File: src/rtl/pwm_slew_driver.sv
// pwm_slew_driver: PWM generator whose duty slews toward a sampled setpoint by
// at most MAX_STEP per PWM period, with a deadband on small setpoints and a
// watchdog that ramps the drive to zero when the sample stream stops.
//
// Ports
//   clk          system clock, rising edge
//   rst          synchronous active-high reset
//   enable       run enable; dropping it returns to IDLE with duty forced to 0
//   sample_in    8-bit setpoint sample
//   sample_valid one-cycle strobe qualifying sample_in
//   pwm_out      registered PWM drive, high while pwm_cnt < duty
//   duty         currently applied duty
//   at_target    combinational: duty equals the effective target
//   timeout      high while the watchdog has tripped (TIMEOUT state)
module pwm_slew_driver #(
  parameter int unsigned CLK_DIV  = 4,
  parameter int unsigned MAX_STEP = 8,
  parameter int unsigned DEADBAND = 4,
  parameter int unsigned TIMEOUT  = 16
) (
  input  logic       clk,
  input  logic       rst,
  input  logic       enable,
  input  logic [7:0] sample_in,
  input  logic       sample_valid,
  output logic       pwm_out,
  output logic [7:0] duty,
  output logic       at_target,
  output logic       timeout
);

  localparam int unsigned DW    = 8;
  localparam int unsigned DIV_W = (CLK_DIV > 1) ? $clog2(CLK_DIV) : 1;

  localparam logic [DIV_W-1:0] DIV_LAST = DIV_W'(CLK_DIV - 1);
  localparam logic [DW-1:0]    STEP     = DW'(MAX_STEP);
  localparam logic [DW-1:0]    WD_LAST  = DW'(TIMEOUT - 1);
  localparam logic [DW-1:0]    CNT_LAST = DW'(255);

  typedef enum logic [1:0] {
    S_IDLE    = 2'd0,
    S_RUN     = 2'd1,
    S_TIMEOUT = 2'd2
  } state_t;

  state_t           state;
  state_t           state_next;
  logic [DIV_W-1:0] div_cnt;
  logic [DW-1:0]    pwm_cnt;
  logic [DW-1:0]    target;
  logic [DW-1:0]    wd_cnt;

  logic             running;
  logic [DW-1:0]    eff_target;
  logic             tick;
  logic             pb;
  logic [DW-1:0]    diff;
  logic [DW-1:0]    step;
  logic [DW-1:0]    duty_slew;
  logic [DW-1:0]    capture_val;

  // State register
  always_ff @(posedge clk) begin
    if (rst) begin
      state <= S_IDLE;
    end else begin
      state <= state_next;
    end
  end

  // Next-state logic; a sample arriving on the expiring period keeps us in RUN
  always_comb begin
    state_next = state;
    unique case (state)
      S_IDLE: begin
        if (enable) state_next = S_RUN;
      end
      S_RUN: begin
        if (!enable) begin
          state_next = S_IDLE;
        end else if (pb && !sample_valid && (wd_cnt == WD_LAST)) begin
          state_next = S_TIMEOUT;
        end
      end
      S_TIMEOUT: begin
        if (!enable) begin
          state_next = S_IDLE;
        end else if (sample_valid) begin
          state_next = S_RUN;
        end
      end
      default: state_next = S_IDLE;
    endcase
  end

  // State decode: activity flag and the target the slew actually chases
  always_comb begin
    running    = 1'b0;
    eff_target = target;
    unique case (state)
      S_RUN:     running = 1'b1;
      S_TIMEOUT: begin
        running    = 1'b1;
        eff_target = '0;
      end
      default: begin
        running    = 1'b0;
        eff_target = target;
      end
    endcase
  end

  assign tick      = running && (div_cnt == DIV_LAST);
  assign pb        = tick && (pwm_cnt == CNT_LAST);
  assign at_target = (duty == eff_target);

  assign capture_val = (32'(sample_in) < DEADBAND) ? '0 : sample_in;

  // Bounded step toward the effective target; step never exceeds the gap,
  // so the result stays inside 0..255 without wider arithmetic
  always_comb begin
    diff      = '0;
    step      = '0;
    duty_slew = duty;
    if (eff_target >= duty) begin
      diff      = eff_target - duty;
      step      = (diff > STEP) ? STEP : diff;
      duty_slew = duty + step;
    end else begin
      diff      = duty - eff_target;
      step      = (diff > STEP) ? STEP : diff;
      duty_slew = duty - step;
    end
  end

  // Datapath; entering or sitting in IDLE clears everything on the same edge
  always_ff @(posedge clk) begin
    if (rst || (state_next == S_IDLE)) begin
      div_cnt <= '0;
      pwm_cnt <= '0;
      duty    <= '0;
      target  <= '0;
      wd_cnt  <= '0;
      pwm_out <= 1'b0;
      timeout <= 1'b0;
    end else begin
      if (tick) begin
        div_cnt <= '0;
        pwm_cnt <= pwm_cnt + DW'(1);
      end else if (running) begin
        div_cnt <= div_cnt + DIV_W'(1);
      end

      pwm_out <= running && (pwm_cnt < duty);

      // Registered target means a coincident sample only affects the next pb
      if (pb) duty <= duty_slew;

      if (running && sample_valid) target <= capture_val;

      // Clear beats increment when a sample lands on the period boundary
      if (running && sample_valid) begin
        wd_cnt <= '0;
      end else if ((state == S_RUN) && pb) begin
        wd_cnt <= wd_cnt + DW'(1);
      end

      timeout <= (state_next == S_TIMEOUT);
    end
  end

endmodule

File: config.mk
export PLATFORM = asap7
export DESIGN_NAME = pwm_slew_driver
export DESIGN_NICKNAME = d
export VERILOG_FILES = /design/src/rtl/pwm_slew_driver.sv
export SDC_FILE = /design/constraint.sdc
export NUM_CORES = 1
export LEC_CHECK = 0
export BUFFER_PORTS_ARGS = -buffer_cell BUFx2_ASAP7_75t_R
export CORE_AREA = 0.8 0.8 10.4 10.6
export CORNER = TC
export CTS_BUF_LIST = BUFx4_ASAP7_75t_R BUFx8_ASAP7_75t_R BUFx16f_ASAP7_75t_R
export DETAILED_ROUTE_END_ITERATION = 8
export DIE_AREA = 0 0 11.2 11.4
export PLACE_DENSITY = 0.8
export SYNTH_ARGS = -nofsm -noshare
export SYNTH_HDL_FRONTEND = slang
export SYNTH_SLANG_ARGS = --single-unit
File: constraint.sdc
# times in ps, capacitances in fF
create_clock -name clk -period 820 [get_ports clk]
set_input_delay 41 -clock clk [delete_from_list [all_inputs] [get_ports clk]]
set_output_delay 41 -clock clk [all_outputs]
set_load 1 [all_outputs]
==> metrics.md <==
| Metric | Value |
|---|---|
| Post-DP HPWL | between 700 and 800 um |
| Share of layout cells above drive strength 1 | between 40% and 50% |
| Clk_skew | approximately 4.4 ps |
| Outcome | completed |
| Post_cts resized | 0 |
| Row count | 36 |
| Gr usage total | 9.00% |
| Hold buffers post-CTS | 0 |
| CTS tree | done |
| Pleak | 54.0 nW |
| Seq cells post-synth | 38 |
| Clock root cell | BUFx4 |
| FF-to-FF End | duty[4] |
| Area grow syn2layout | 6.96% |
| CP endpoint | duty[4] |
| Comb power frac | around 18% |
| WP data required | about 870 ps |
| Initial drt markers | between 50 and 60 |
| CTS clock-pin slew for the worst setup and hold paths | between 20 and 30 ps |
| Sequential Power Share | between 40% and 50% |
| Clock period minus final worst setup slack | between 700 and 800 ps |
| Worst Setup SP | state[1] |
| DRT antenna net count | 0 |
| Max Transition Viols Final | 0 |
| Final period utilization | 86.5% |
| Chip Width | between 10 and 15 um |
| N_diodes | 0 |
| Die Span Y | roughly 11 um |
| Hold path depth | 3 |
| Largest net degree at the start of global routing | 29 |
| CTS max path bufs | 2 |
| First-pass GRT wire length | between 1.5 and 2 mm |
| Final WS setup | 111 ps |
| Sequential share of the synthesized area | between 20% and 30% |
| Core area | 92.9 um2 |
| Count leader, synth | DFFHQNx1 |
| Synthesized instance count | ~400 |
| Clk pwr share | between 30% and 40% |
| I/O Pins | 23 |
| Post-place setup slack | 119 ps |
| PwrDens | between 2000 and 2500 nW/um2 |
| CTS buffer count | 5 |
| Worst Setup End Kind | flip-flop |
| Vias in the first global route | approximately 3,300 |
| PortBufs | 22 |
| R2r startpoint | state[1] |
| Avg Vias per Cell | ~7.6 |
| NetSw | between 0.00003 and 0.00004 W |
| Via count | roughly 3,700 |
| Fraction of registers with async set/reset | 0% |
| Switching Fraction | 26.5% |
| Grt ovf | 0 |
| Total Wirelength | roughly 960 um |
| Gpl congestion | 0.592 |
| Post-CTS Setup Bufs | 0 |
| Endpoints failing setup | 0 |
| Rel. slew slack | 43.5% |
| Count of different cell masters after synthesis | 40 |
| Die area | 128 um2 |
| Crit path kind | reg -> reg |
| FF+latch area | between 10 and 15 um2 |
| Max Cap Viol | 0 |
| Crit-path max FO | 16 |
| DR WL/cell | roughly 2.0 um |
| Clk sinks | 38 |
| Syn. warnings | 1 |
| RSZ-0062 raised after global routing | no |
| Slew at the pin closest to its max-slew limit | 181 ps |
| Final setup TNS | 0 ps |
| Remaining DRCs | 0 |
| Final Hold Viols | 0 |
| Syn nets | 412 |
| FILL cells | between 400 and 500 |
| Most frequent cells after synthesis | DFFHQNx1, NAND2x1, AND2x2 |
| Share of Yosys cell area claimed by the top area cell type | a little under a quarter |
| Synth area leader | DFFHQNx1 |
| Worst R2R Setup Slack | about 110 ps |
| Mapped Avg Cell Area | roughly 0.12 um2 |
| DRT Pass-1 Iters | 3 |
| Crit start category | flip-flop |
| Fmax | about 1.4 GHz |
| Multi-input gate area | around 35 um2 |
| Internal | 0.0000872 W |
| Largest cells by area after synthesis | DFFHQNx1, XNOR2x2, NAND2x1 |
| Worst IR drop on VDD | between 0.9 and 1 mV |
| Hold crit path type | in -> reg |
| Arr. time, crit path | between 700 and 800 ps |
| Starting Density | 53.0% |
| Worst-case reg-to-reg path depth | 20 |
| Prevailing post-synth register cell | DFFHQNx1 |
| Layout Nets | about 430 |
| Worst-skew pair later-pin latency | 58 ps |
| Cell area after synthesis | 49.2 um2 |
| H-tree levels | 2 |
-- worst min-delay path by stage --
stage | slack, ps | to | start
after floorplan | 44 | state[0] | enable
after global placement | 65 | state[0] | enable
after detailed placement | 65 | state[0] | enable
after CTS | 0.9 | state[0] | enable
after global routing | 6 | state[0] | rst
final | 5 | state[0] | rst
-- layout make-up --
type	instances	share of cell area (%)
multi-input combinational	313	67.0
sequential	38	21.1
tap	72	3.99
timing repair buffer	27	3.85
inverter	26	2.19
clock buffer	7	1.77
clock inverter	1	0.139
-- per-layer routing --
metal	routed length (um)	GRT usage [%]	up-vias
M7	0	0	-
M6	0	0	0
M5	17	1.59	0
M4	73	1.68	21
M3	490	18.6	201
M2	378	21.6	2013
M1	-	-	1448
-- sequential cells by signal, indices dropped and copies added, names as in the netlist --
| register | flops |
|---|---|
| state | 2 |
| timeout | 1 |
| duty | 8 |
| wd_cnt | 8 |
| target | 8 |
| pwm_out | 1 |
| pwm_cnt | 8 |
| div_cnt | 2 |
-- logic make-up after synthesis --
logic type               Yosys count  share of synthesized area (%)
AND/OR/NAND/NOR                  161                           30.0
AO/OA/AOI/OAI                    107                           27.4
buffers and inverters             47                           5.81
flip-flops                        38                           22.5
XOR/XNOR                          32                           10.5
adder cells (fa/ha/maj)           13                           3.76
-- critical path, stage by stage, from the launching register on --
cell and delay, ps:
DFFHQNx1 53, BUFx3 33, INVx1 48, AND2x2 46, OA21x2 34, FAx1 28
OA31x2 42, AO211x2 24, AND4x1 37, AOI211x1 13, BUFx3 31, OR4x1 45
NAND2x1 23, AND2x2 27, FAx1 28, OR2x2 32, AO222x2 48, NAND2x1 18
XNOR2x2 39, OAI21x1 12, AND3x1 28
-- placed cells by master (no fill, tap or decap), types with 6 or more instances in the layout --
| cell type | Yosys | routed |
|---|---|---|
| BUFx2 | 17 | 23 |
| MAJx2 | 11 | 11 |
| OR4x1 | 9 | 9 |
| OAI21x1 | 9 | 9 |
| XOR2x2 | 7 | 7 |
| XNOR2x2 | 23 | 23 |
| AOI21x1 | 6 | 6 |
| OA211x2 | 21 | 21 |
| AO22x1 | 7 | 7 |
| DFFHQNx1 | 38 | 38 |
| AND2x2 | 34 | 34 |
| AO21x1 | 22 | 22 |
| BUFx4 | 0 | 6 |
| NOR2x1 | 11 | 11 |
| INVx1 | 25 | 25 |
| NAND2x1 | 36 | 36 |
| OR2x2 | 14 | 14 |
| OA21x2 | 13 | 13 |
| AND3x1 | 27 | 27 |
| OR3x1 | 18 | 18 |
-- through the flow --
stage	area (um2)	hold slack (ps)	utilization, %	instances	power (W)
floorplan	49.2	43.6	-	398	0.0000761
global placement	51.6	64.8	55.5	475	0.0000787
detailed placement	51.6	64.8	55.5	475	0.0000788
CTS	52.6	0.866	56.6	483	0.000119
global route	52.6	5.81	56.7	484	0.000121
finish	52.6	4.89	56.7	484	0.000119
-- power by group through the flow --
stage	clock, W	combinational, W	sequential (W)
finish	0.0000421	0.0000211	0.0000556
global placement	0	0.0000207	0.0000579
global route	0.0000439	0.0000220	0.0000556
CTS	0.0000424	0.0000210	0.0000556
detailed placement	0	0.0000209	0.0000580
floorplan	0	0.0000184	0.0000577
Power figures use the tool's default switching activity.
